[config.mk]
export PLATFORM = asap7
export DESIGN_NAME = pea_invoke_ctrl
export DESIGN_NICKNAME = d
export VERILOG_FILES = /design/src/rtl/pea_invoke_ctrl.sv
export SDC_FILE = /design/constraint.sdc
export NUM_CORES = 1
export LEC_CHECK = 0
export BUFFER_PORTS_ARGS = -buffer_cell BUFx2_ASAP7_75t_R
export CAP_MARGIN = 10
export CORE_MARGIN = 1.2
export CORE_UTILIZATION = 53
export CORNER = TC
export CTS_CLUSTER_SIZE = 40
export DETAILED_ROUTE_END_ITERATION = 8
export PLACE_DENSITY_LB_ADDON = 0.05
export RECOVER_POWER = 100
export SYNTH_ARGS = -nofsm -noshare
export SYNTH_HDL_FRONTEND = slang
export SYNTH_SLANG_ARGS = --single-unit
export TNS_END_PERCENT = 10
[constraint.sdc]
# times in ps, capacitances in fF
create_clock -name clk -period 440 [get_ports clk]
set_clock_uncertainty 15 [all_clocks]
set_input_delay 88 -clock clk [delete_from_list [all_inputs] [get_ports clk]]
set_output_delay 88 -clock clk [all_outputs]
set_load 2 [all_outputs]
[src/rtl/pea_invoke_ctrl.sv]
// pea_invoke_ctrl: pops one command, decodes it, waits for FIFO room/data, invokes the PEA core and watches for completion
module pea_invoke_ctrl #(
    parameter int WORD_SIZE      = 16,
    parameter int BUFFER_SIZE    = 1024,
    parameter int TIMEOUT_CYCLES = 4096
) (
    input  logic                           clk,
    input  logic                           rst,
    input  logic [$clog2(BUFFER_SIZE)-1:0] command_pop,
    input  logic [$clog2(BUFFER_SIZE)-1:0] data_pop,
    input  logic [$clog2(BUFFER_SIZE)-1:0] result_free_space,
    input  logic [$clog2(BUFFER_SIZE)-1:0] status_free_space,
    input  logic [WORD_SIZE-1:0]           cmd_data,
    input  logic                           core_done,
    output logic                           cmd_rd_en,
    output logic                           core_start,
    output logic [7:0]                     core_mode,
    output logic [2:0]                     core_arg1,
    output logic [4:0]                     core_arg2,
    output logic                           busy,
    output logic                           err,
    output logic [1:0]                     err_code,
    output logic [15:0]                    invoke_count
);
    localparam int AW = $clog2(BUFFER_SIZE);
    localparam int WW = $clog2(TIMEOUT_CYCLES + 1);
    localparam logic [WW-1:0] WDOG_LAST = WW'(TIMEOUT_CYCLES - 1);

    typedef enum logic [2:0] {IDLE, FETCH, LATCH, CHECK, RUN, WAIT} state_t;

    state_t        state_q, state_d;
    logic [7:0]    mode_q, mode_d;
    logic [2:0]    arg1_q, arg1_d;
    logic [4:0]    arg2_q, arg2_d;
    logic [1:0]    code_q, code_d;
    logic [15:0]   cnt_q, cnt_d;
    logic [WW-1:0] wdog_q, wdog_d;
    logic          rd_en_q, start_q, busy_q, err_q, err_d;
    logic          bad_op, gate_ok;
    logic [AW:0]   dp, rf, sf, a2, a2p1;

    // One extra bit on every operand so arg2+1 cannot wrap against a full-scale count
    assign dp     = {1'b0, data_pop};
    assign rf     = {1'b0, result_free_space};
    assign sf     = {1'b0, status_free_space};
    assign a2     = (AW+1)'(arg2_q);
    assign a2p1   = a2 + (AW+1)'(1);
    assign bad_op = mode_q > 8'd3;

    // Resource gate for the latched opcode: STP=0, EVP=1, EVB=2, RST=3 (RST never waits)
    always_comb begin
        gate_ok = (mode_q == 8'd0) ? (dp >= a2p1 && rf != '0 && sf != '0) :
                  (mode_q == 8'd1) ? (dp != '0 && rf >= a2 && sf >= a2) :
                  (mode_q == 8'd2) ? (dp >= a2 && rf >= a2 && sf >= a2) : 1'b1;
    end

    // Next-state, decode latch, watchdog and fault/count bookkeeping
    always_comb begin
        state_d = state_q;
        mode_d  = mode_q;
        arg1_d  = arg1_q;
        arg2_d  = arg2_q;
        code_d  = code_q;
        cnt_d   = cnt_q;
        wdog_d  = wdog_q;
        err_d   = 1'b0;
        case (state_q)
            IDLE:  state_d = (command_pop != '0) ? FETCH : IDLE;
            FETCH: state_d = LATCH;
            LATCH: begin
                mode_d  = cmd_data[15:8];
                arg1_d  = cmd_data[7:5];
                arg2_d  = cmd_data[4:0];
                state_d = CHECK;
            end
            CHECK: begin
                if (bad_op) begin
                    err_d   = 1'b1;
                    code_d  = 2'b01;
                    state_d = IDLE;
                end else if (gate_ok) begin
                    state_d = RUN;
                end
            end
            RUN: begin
                wdog_d  = '0;
                state_d = WAIT;
            end
            WAIT: begin
                if (core_done) begin
                    cnt_d   = cnt_q + 16'd1;
                    state_d = IDLE;
                end else if (wdog_q == WDOG_LAST) begin
                    err_d   = 1'b1;
                    code_d  = 2'b10;
                    state_d = IDLE;
                end else begin
                    wdog_d = wdog_q + WW'(1);
                end
            end
            default: state_d = IDLE;
        endcase
    end

    // State and all outputs registered; strobes are derived from the state being entered
    always_ff @(posedge clk or posedge rst) begin
        if (rst) begin
            state_q <= IDLE;
            mode_q  <= '0;
            arg1_q  <= '0;
            arg2_q  <= '0;
            code_q  <= '0;
            cnt_q   <= '0;
            wdog_q  <= '0;
            rd_en_q <= 1'b0;
            start_q <= 1'b0;
            busy_q  <= 1'b0;
            err_q   <= 1'b0;
        end else begin
            state_q <= state_d;
            mode_q  <= mode_d;
            arg1_q  <= arg1_d;
            arg2_q  <= arg2_d;
            code_q  <= code_d;
            cnt_q   <= cnt_d;
            wdog_q  <= wdog_d;
            rd_en_q <= state_d == FETCH;
            start_q <= state_d == RUN;
            busy_q  <= state_d != IDLE;
            err_q   <= err_d;
        end
    end

    assign cmd_rd_en    = rd_en_q;
    assign core_start   = start_q;
    assign core_mode    = mode_q;
    assign core_arg1    = arg1_q;
    assign core_arg2    = arg2_q;
    assign busy         = busy_q;
    assign err          = err_q;
    assign err_code     = code_q;
    assign invoke_count = cnt_q;
endmodule

==> flow_metrics.tcl, run 1 <==
set metrics [dict create \
    crit_type "reg -> reg" \
    end_kind "flip-flop" \
    clk_latency_ps 61 \
    ios 97 \
    avgRoutedWirePerCell_um 1.65 \
    tns_ps 0 \
    leakage_nw 37.4 \
    crit_required_ps 471 \
    fp.dieH_um 11.4 \
    ctsHoldBuffers 0 \
    cts_root_buf "BUFx2" \
    finalCritPeriodShare 0.936 \
    cts_tree "built" \
    ys.flop_type "DFFASRHQNx1" \
    initial_core_util 0.557 \
    fin_nets 506 \
    max_freq_ghz 2.43 \
    row_count 32 \
    synth_seq_cells 54 \
    die_area_sq_um 130 \
    drt_pass1_iterations 4 \
    path_max_fanout 8 \
    syn_avg_cell_area_sq_um 0.147 \
    ys_warn_count 1 \
    maxSlewHeadroom -0.382 \
    grt.total_usage 0.0790 \
    clk_pin_slew_ps 54 \
    port_buffers 96 \
    p_clk_frac 0.138 \
    hold_depth 3 \
    via_per_inst 6.29 \
    status "complete, but fails checks" \
    reg2reg_depth 7 \
    core_region_area_sq_um 77.4 \
    pwr-share-seq 0.411 \
    crit_path_start_kind "flip-flop" \
    drt_iter0_drc 62 \
    grt_first_pass_wirelength_mm 1.41 \
    synth_cell_types 32 \
    power_density_nw_per_um2 8710 \
    grt_pass1_vias 3156 \
    cts_resized 0 \
    setup_viol 0 \
    netlist_area_sq_um 43.1 \
    grt_max_degree 55 \
    cts_setup_buffers 0 \
    irDropWorstVdd_v 0.00342 \
    hold_viol_final 0 \
    antenna_left 0 \
    cts_buffers 5 \
    area_growth_pct 27.6 \
    routabilityCongestion 0.578 \
    routed_wl_um 845 \
    rsz0062_at_grt "no" \
    h-tree-depth 2 \
    switching_power_uw 183 \
    die_x_um 11.4 \
    netlist.area_leader.share 0.475 \
    ff2ff_setup_slack_ps 28 \
    clockBufferDepth 2 \
    whs_endpoint "core_arg1[1]" \
    hold_start "cmd_data[6]" \
    tightestPinTransition_ps 442 \
    diodes 0 \
    fin_hold_ws_ps 37.7 \
    cts_sinks 54 \
    place.detailed.hpwl_um 689 \
    drive_gt1_frac 0.440 \
    yosys-top-cells-area "DFFASRHQNx1 (47%), XNOR2x2 (5.2%), INVx1 (5.1%), OA21x2 (4.7%), OR2x2 (4.5%)" \
    report.final.slew_viol_count 55 \
    r2r-start "state_q[1]" \
    gr-total-overflow 0 \
    fin_crit_ps 412 \
    switching_share 0.382 \
    worst_ep_arrival_time_ps 443 \
    r2r_end "invoke_count[15]" \
    vias 3223 \
    yosysTopAreaCell "DFFASRHQNx1" \
    async_flop_share 1.00 \
    p_int_uw 296 \
    drv_cap 1 \
    drc_errors 0 \
    hold_path_class "in -> reg" \
    syn_inst 293 \
    ys_seq_area_frac 0.475 \
    violations "max-capacitance violations, max-slew violations" \
    pwr-share-comb 0.450 \
]
[layer usage]
| layer | wire length (um) | vias to the layer above | GRT usage |
|---|---|---|---|
| M5 | 49 | 0 | 0.0300 |
| M1 | - | 1256 | - |
| M7 | 0 | - | 0 |
| M3 | 385 | 197 | 0.150 |
| M6 | 0 | 0 | 0 |
| M4 | 108 | 50 | 0.0463 |
| M2 | 301 | 1720 | 0.162 |
[power groups by stage]
stage	logic (mW)	clock network, mW	registers [mW]
6_report	0.216	0.0663	0.197
5_1_grt	0.228	0.0709	0.200
4_1_cts	0.218	0.0673	0.197
3_5_place_dp	0.217	0	0.202
3_3_place_gp	0.215	0	0.201
2_1_floorplan	0.167	0	0.193
[per-stage QoR]
stage	setup slack [ps]	cell area [sq um]	cells	power, mW	util
3_3_place_gp	29.6	54.2	504	0.416	0.700
5_1_grt	16.0	55.0	512	0.500	0.710
3_5_place_dp	25.1	54.2	504	0.419	0.700
6_report	28.0	55.0	512	0.479	0.710
4_1_cts	36.0	55.1	512	0.483	0.711
2_1_floorplan	49.4	45.4	346	0.361	-
[worst max-delay path: stages (launching register included)]
cell and delay [ps]:
DFFASRHQNx1 89, INVx1 27, OR5x1 61, OR4x1 59, OR4x1 49, OR2x2 31, OR3x1 34, XNOR2x2 31
[cells by family (layout without fill, tap and decap cells)]
group                    Yosys count  count (layout)  share of synthesized area
buffers and inverters             56             158                     0.0609
XOR/XNOR                          18              18                     0.0673
AND/OR/NAND/NOR                   96              96                      0.206
other                              1              54                    0.00101
AO/OA/AOI/OAI                     66              66                      0.184
adder cells (fa/ha/maj)            2               2                    0.00609
flip-flops                        54              54                      0.475
[cells in the mapped netlist (6+ instances only)]
cell / number
AO21x1: 11
XNOR2x2: 14
OR3x1: 17
OA211x2: 6
NAND2x1: 6
OR4x1: 11
AND2x2: 14
OA21x2: 20
OR2x2: 22
DFFASRHQNx1: 54
OAI21x1: 8
OR5x1: 9
INVx1: 50
AND3x1: 9
[flip-flops by register name, summed over array words and instances, names as in the netlist]
name / flops
invoke_count: 16
core_arg1: 3
err_code: 2
wdog_q: 13
core_mode: 8
err: 1
cmd_rd_en: 1
state_q: 3
core_start: 1
busy: 1
core_arg2: 5
[cell type report]
| class | count | area, sq um |
|---|---|---|
| well taps | 64 | 1.87 |
| flip-flops and latches | 54 | 20.5 |
| tie cells | 54 | 2.36 |
| repair buffers | 99 | 7.22 |
| multi-input cells | 182 | 20.0 |
| clock inverters | 3 | 0.510 |
| clock buffers | 5 | 0.365 |
| fillers | 451 | 22.5 |
| inverters | 51 | 2.23 |
[worst max-delay path by stage]
stage	start	end	slack, ps
finish	state_q[1]	invoke_count[15]	28
global route	state_q[1]	invoke_count[15]	16
CTS	state_q[1]	invoke_count[15]	36
detailed placement	core_done	invoke_count[15]	25
global placement	core_done	invoke_count[15]	30
floorplan	core_done	invoke_count[11]	49
[cell usage in the layout, fill, tap and decap left out, types with 2 or more instances in the layout]
master       instances
AND2x2              14
AND3x1               9
AND4x1               4
AO21x1              11
AO221x1              4
AO22x1               3
AOI21x1              4
BUFx2              104
DFFASRHQNx1         54
INVx1               51
MAJx2                2
NAND2x1              6
NOR2x1               4
OA211x2              6
OA21x2              20
OA221x2              2
OA22x2               4
OAI21x1              8
OR2x2               22
OR3x1               17
OR4x1               11
OR5x1                9
TIEHIx1             54
XNOR2x2             14
XOR2x2               3
Note: power is estimated with default switching activity, not from simulation.
==> inputs of run 2 (changes only) <==
Clock period 440 ps to 390 ps, I/O delays scaled along.
==> run 2 against run 1 <==
  * The flow still finishes with violations (max-capacitance violations, max-slew violations)
  * Hold slack worse by 6.8 ps
  * Fmax grew 7.9%
  * Cell area grew 0.66%
  * First-iteration DRC count grew 53%
  * Die area stayed put
  * Non-clock buffer count up 6
  * Clock-buffer cell count grew 2
  * Flip-flop and latch count unchanged
  * Sequential power is 9.6% higher
  * Worst setup slack got worse by 20 ps
  * Global-route usage grew 0.074 points
  * Sequential share of layout area is 0.25 points lower
==> flow_metrics.tcl, run 2 (synthesis gave the netlist of run 1 again) <==
set metrics [dict create \
    finalCritPeriodShare 0.979 \
    final_design_area_no_fill_sq_um 55.4 \
    final_util 0.715 \
    avgRoutedWirePerCell_um 1.69 \
    fin_crit_ps 382 \
    fin_hold_ws_ps 30.9 \
    irDropWorstVdd_v 0.00356 \
    tns_ps 0 \
    die_x_um 11.4 \
    slowest_stage "DFFASRHQNx1" \
    clk_latency_ps 59 \
    layout_common_cells "BUFx2 (108), DFFASRHQNx1 (54), TIEHIx1 (54), INVx1 (50), OR2x2 (22)" \
    port_buffers 96 \
    violations "max-capacitance violations, max-slew violations" \
    tightestPinTransition_ps 459 \
    place_area_sq_um 54.7 \
    core_region_area_sq_um 77.4 \
    leakage_nw 38.4 \
    pwr-share-comb 0.465 \
    path_cells "INVx1 -> AND4x1 -> AOI21x1 -> OR4x1 -> OR3x1 -> XOR2x2 -> AND2x2" \
    die_area_sq_um 130 \
    drt_pass1_iterations 4 \
    grt_first_pass_wirelength_mm 1.41 \
    use_m4 0.0439 \
    final_common_cell "BUFx2" \
    switching_share 0.369 \
    p_int_uw 349 \
    fp.dieH_um 11.4 \
    crit_path_start_kind "flip-flop" \
    p_total_uw 553 \
    hold_path_class "in -> reg" \
    power_density_nw_per_um2 10000 \
    status "complete, but fails checks" \
    drv_cap 1 \
    max_freq_ghz 2.62 \
    switching_power_uw 204 \
    slowest_delay_ps 92 \
    grt_pass1_vias 3098 \
    crit_type "reg -> reg" \
    rsz0062_at_grt "no" \
    hold_viol_final 0 \
    pwr-share-seq 0.391 \
    grt_max_degree 55 \
    path_max_fanout 8 \
    via_per_inst 6.43 \
    cts_root_buf "BUFx2" \
    setup_viol 0 \
    diodes 0 \
    cts_buffers 5 \
    ctsHoldBuffers 0 \
    end_kind "flip-flop" \
    grt_use_m2 0.166 \
    drc_errors 0 \
    drive_gt1_frac 0.449 \
    report.final.slew_viol_count 55 \
    worst_ep_arrival_time_ps 411 \
    drt_iter0_drc 95 \
    cts_sinks 54 \
    routed_wl_um 877 \
    routabilityCongestion 0.583 \
    use_m3 0.153 \
    place.detailed.hpwl_um 703 \
    crit_required_ps 419 \
    gr-total-overflow 0 \
    clk_pin_slew_ps 49 \
    largest_reg_flops 16 \
    grt.total_usage 0.0797 \
    cts_setup_buffers 0 \
    fin_nets 512 \
    vias 3329 \
    cts_resized 0 \
    ios 97 \
    maxSlewHeadroom -0.436 \
    initial_core_util 0.557 \
    area_growth_pct 28.4 \
    clockBufferDepth 2 \
    cts_tree "built" \
    p_clk_frac 0.144 \
    antenna_left 0 \
    h-tree-depth 2 \
    row_count 32 \
    grt_busiest_layer "M2" \
]
run 2: cell count changes in the layout (fill, tap and decap cells not counted):
cell	before	now
BUFx10	0	1
BUFx2	104	108
BUFx3	0	3
CKINVDCx6p67	1	0
INVx1	51	50
INVx2	0	1
INVx3	1	0
INVx4	1	0
INVx5	0	1
run 2: final timing paths:
check | to | depth (start not counted) | startpoint | slack, ps
hold / removal | core_arg1[2] | 3 | cmd_data[7] | 31
min in group asynchronous | invoke_count[11] | 2 | rst | 109
setup reg to reg | wdog_q[9] | 7 | state_q[2] | 8
setup / recovery | wdog_q[9] | 7 | state_q[2] | 8
max in group asynchronous | wdog_q[9] | 2 | rst | 168
hold reg to reg | wdog_q[12] | 1 | wdog_q[12] | 42
run 2: critical path: cells and delay by family, from the launching register on:
family | cells | cell delay [ps]
AOI/OAI and AO/OA | 1 | 19
xor gates and xnor gates | 1 | 34
buffers and inverters | 1 | 41
DFF | 1 | 92
and+or+nand+nor | 4 | 165
run 2: power by group through the flow:
stage	logic, mW	registers, mW	clock network, mW
floorplan	0.189	0.218	0
global placement	0.256	0.221	0
detailed placement	0.258	0.221	0
finish	0.257	0.216	0.0799
global route	0.271	0.219	0.0854
CTS	0.259	0.216	0.0813
run 2: cell type report:
cell class	instances	area, sq um
fill	471	22.1
tap	64	1.87
sequential	54	20.5
multi-input combinational	182	20.0
timing repair buffer	105	7.70
tie	54	2.36
clock inverter	1	0.102
clock buffer	7	0.642
inverter	51	2.25
run 2: per-layer routing:
metal  vias up  wire length, um  share of wire
M1        1268                -              -
M2        1772              304           0.35
M3         235              406           0.46
M4          54              113           0.13
M5           0               53          0.060
M6           0                0              0
M7           -                0              0
run 2: stage by stage:
| step | cells | setup slack (ps) |
|---|---|---|
| after floorplan | 346 | 2.43 |
| after global placement | 510 | 13.3 |
| after detailed placement | 510 | 11.0 |
| after CTS | 518 | 11.0 |
| after global routing | 518 | 0.636 |
| final | 518 | 8.19 |
==> inputs of run 3 (changes only) <==
Settings changed: GPL_ROUTABILITY_DRIVEN from default to 0, RECOVER_POWER 100 to 50, TNS_END_PERCENT 10 to 50.
==> run 3 against run 2 <==
  * The run still ends with max-capacitance violations, max-slew violations unresolved
  * Combinational power barely moved
  * Clock-buffer cell count did not move
  * Fmax barely moved
  * Non-clock buffer count did not move
  * Sequential power about the same
  * Via count is essentially flat
  * Worst setup slack barely moved
  * Cell count unchanged
  * Critical endpoint unchanged
  * Largest cell class unchanged
  * Largest power group unchanged
==> flow_metrics.tcl, run 3 (synthesis gave the netlist of run 1 again) <==
set metrics [dict create \
    ctsHoldBuffers 0 \
    die_x_um 11.4 \
    setup_viol 0 \
    grt_busiest_layer "M2" \
    use_m4 0.0439 \
    leakage_nw 38.6 \
    power_density_nw_per_um2 10000 \
    via_per_inst 6.43 \
    maxSlewHeadroom -0.435 \
    avgRoutedWirePerCell_um 1.69 \
    cts_resized 0 \
    row_count 32 \
    cts_buffers 5 \
    r2r_end "wdog_q[9]" \
    cts_root_buf "BUFx2" \
    initial_core_util 0.557 \
    hold_depth 3 \
    routed_wl_um 876 \
    drv_cap 1 \
    fp.dieH_um 11.4 \
    r2r-start "state_q[2]" \
    final_design_area_no_fill_sq_um 55.4 \
    grt_first_pass_wirelength_mm 1.41 \
    max_freq_ghz 2.62 \
    core_region_area_sq_um 77.4 \
    grt.total_usage 0.0797 \
    violations "max-capacitance violations, max-slew violations" \
    irDropWorstVdd_v 0.00356 \
    tightestPinTransition_ps 459 \
    use_m3 0.153 \
    p_total_uw 554 \
    drive_gt1_frac 0.449 \
    port_buffers 96 \
    ios 97 \
    path_max_fanout 8 \
    antenna_left 0 \
    grt_max_degree 55 \
    drt_iter0_drc 95 \
    worst_ep_arrival_time_ps 411 \
    report.final.slew_viol_count 55 \
    drt_pass1_iterations 4 \
    vias 3332 \
    reg2reg_depth 7 \
    place_area_sq_um 54.7 \
    area_growth_pct 28.5 \
    gr-total-overflow 0 \
    cts_setup_buffers 0 \
    cts_sinks 54 \
    crit_required_ps 419 \
    h-tree-depth 2 \
    diodes 0 \
    hold_start "cmd_data[7]" \
    crit_path_start_kind "flip-flop" \
    final_common_cell "BUFx2" \
    drc_errors 0 \
    place_ws_ps 11.0 \
    rsz0062_at_grt "no" \
    status "complete, but fails checks" \
    fin_crit_ps 382 \
    fillerInstances 473 \
    fin_nets 512 \
    clockBufferDepth 2 \
    grt_use_m2 0.166 \
    hold_path_class "in -> reg" \
    fin_ws_ps 8.20 \
    largest_reg_flops 16 \
    place.detailed.hpwl_um 703 \
    cts_tree "built" \
    hold_viol_final 0 \
    tns_ps 0 \
    clk_latency_ps 59 \
    layout_common_cells "BUFx2 (105), DFFASRHQNx1 (54), TIEHIx1 (54), INVx1 (50), OR2x2 (22)" \
    crit_type "reg -> reg" \
    clk_pin_slew_ps 49 \
    die_area_sq_um 130 \
    grt_pass1_vias 3098 \
    ff2ff_setup_slack_ps 8 \
    fin_hold_ws_ps 30.9 \
    whs_endpoint "core_arg1[2]" \
    end_kind "flip-flop" \
    finalCritPeriodShare 0.979 \
]
-- run 3: critical path, stage by stage (launching register included) --
cell,delay [ps]
DFFASRHQNx1,92
INVx1,41
AND4x1,50
AOI21x1,19
OR4x1,59
OR3x1,37
XOR2x2,34
AND2x2,19
-- run 3: through the flow --
stage | util | instances
2_1_floorplan | - | 346
3_3_place_gp | 0.707 | 510
3_5_place_dp | 0.707 | 510
4_1_cts | 0.716 | 518
5_1_grt | 0.715 | 518
6_report | 0.715 | 518
-- run 3: final cells by class --
| class | instances | area (sq um) | share of cell area |
|---|---|---|---|
| Sequential cell | 54 | 20.5 | 0.369 |
| Multi-Input combinational cell | 182 | 20.0 | 0.361 |
| Timing Repair Buffer | 105 | 7.74 | 0.140 |
| Tie cell | 54 | 2.36 | 0.0426 |
| Inverter | 51 | 2.25 | 0.0405 |
| Tap cell | 64 | 1.87 | 0.0337 |
| Clock buffer | 7 | 0.642 | 0.0116 |
| Clock inverter | 1 | 0.102 | 0.00184 |
-- run 3: routing by layer --
metal,vias up,share of wire,wire [um]
M7,-,0,0
M6,0,0,0
M5,0,0.061,53
M4,54,0.13,113
M3,237,0.46,404
M2,1773,0.35,304
M1,1268,-,-
-- run 3: power by group --
part | internal (mW) | switching, mW | total (mW) | leakage, nW
clock | 0.0282 | 0.0517 | 0.0799 | 0.844
combinational | 0.136 | 0.122 | 0.258 | 28.4
sequential | 0.185 | 0.0309 | 0.216 | 9.31
total | 0.350 | 0.204 | 0.554 | 38.6
-- run 3: worst max-delay path by stage --
stage | startpoint | endpoint | slack (ps) | depth (start not counted)
5_1_grt | state_q[2] | wdog_q[4] | 0.6 | 8
3_5_place_dp | core_done | invoke_count[15] | 11 | 8
3_3_place_gp | core_done | invoke_count[15] | 13 | 8
2_1_floorplan | state_q[1] | invoke_count[11] | 2 | 7
6_report | state_q[2] | wdog_q[9] | 8 | 7
4_1_cts | state_q[2] | wdog_q[9] | 11 | 7
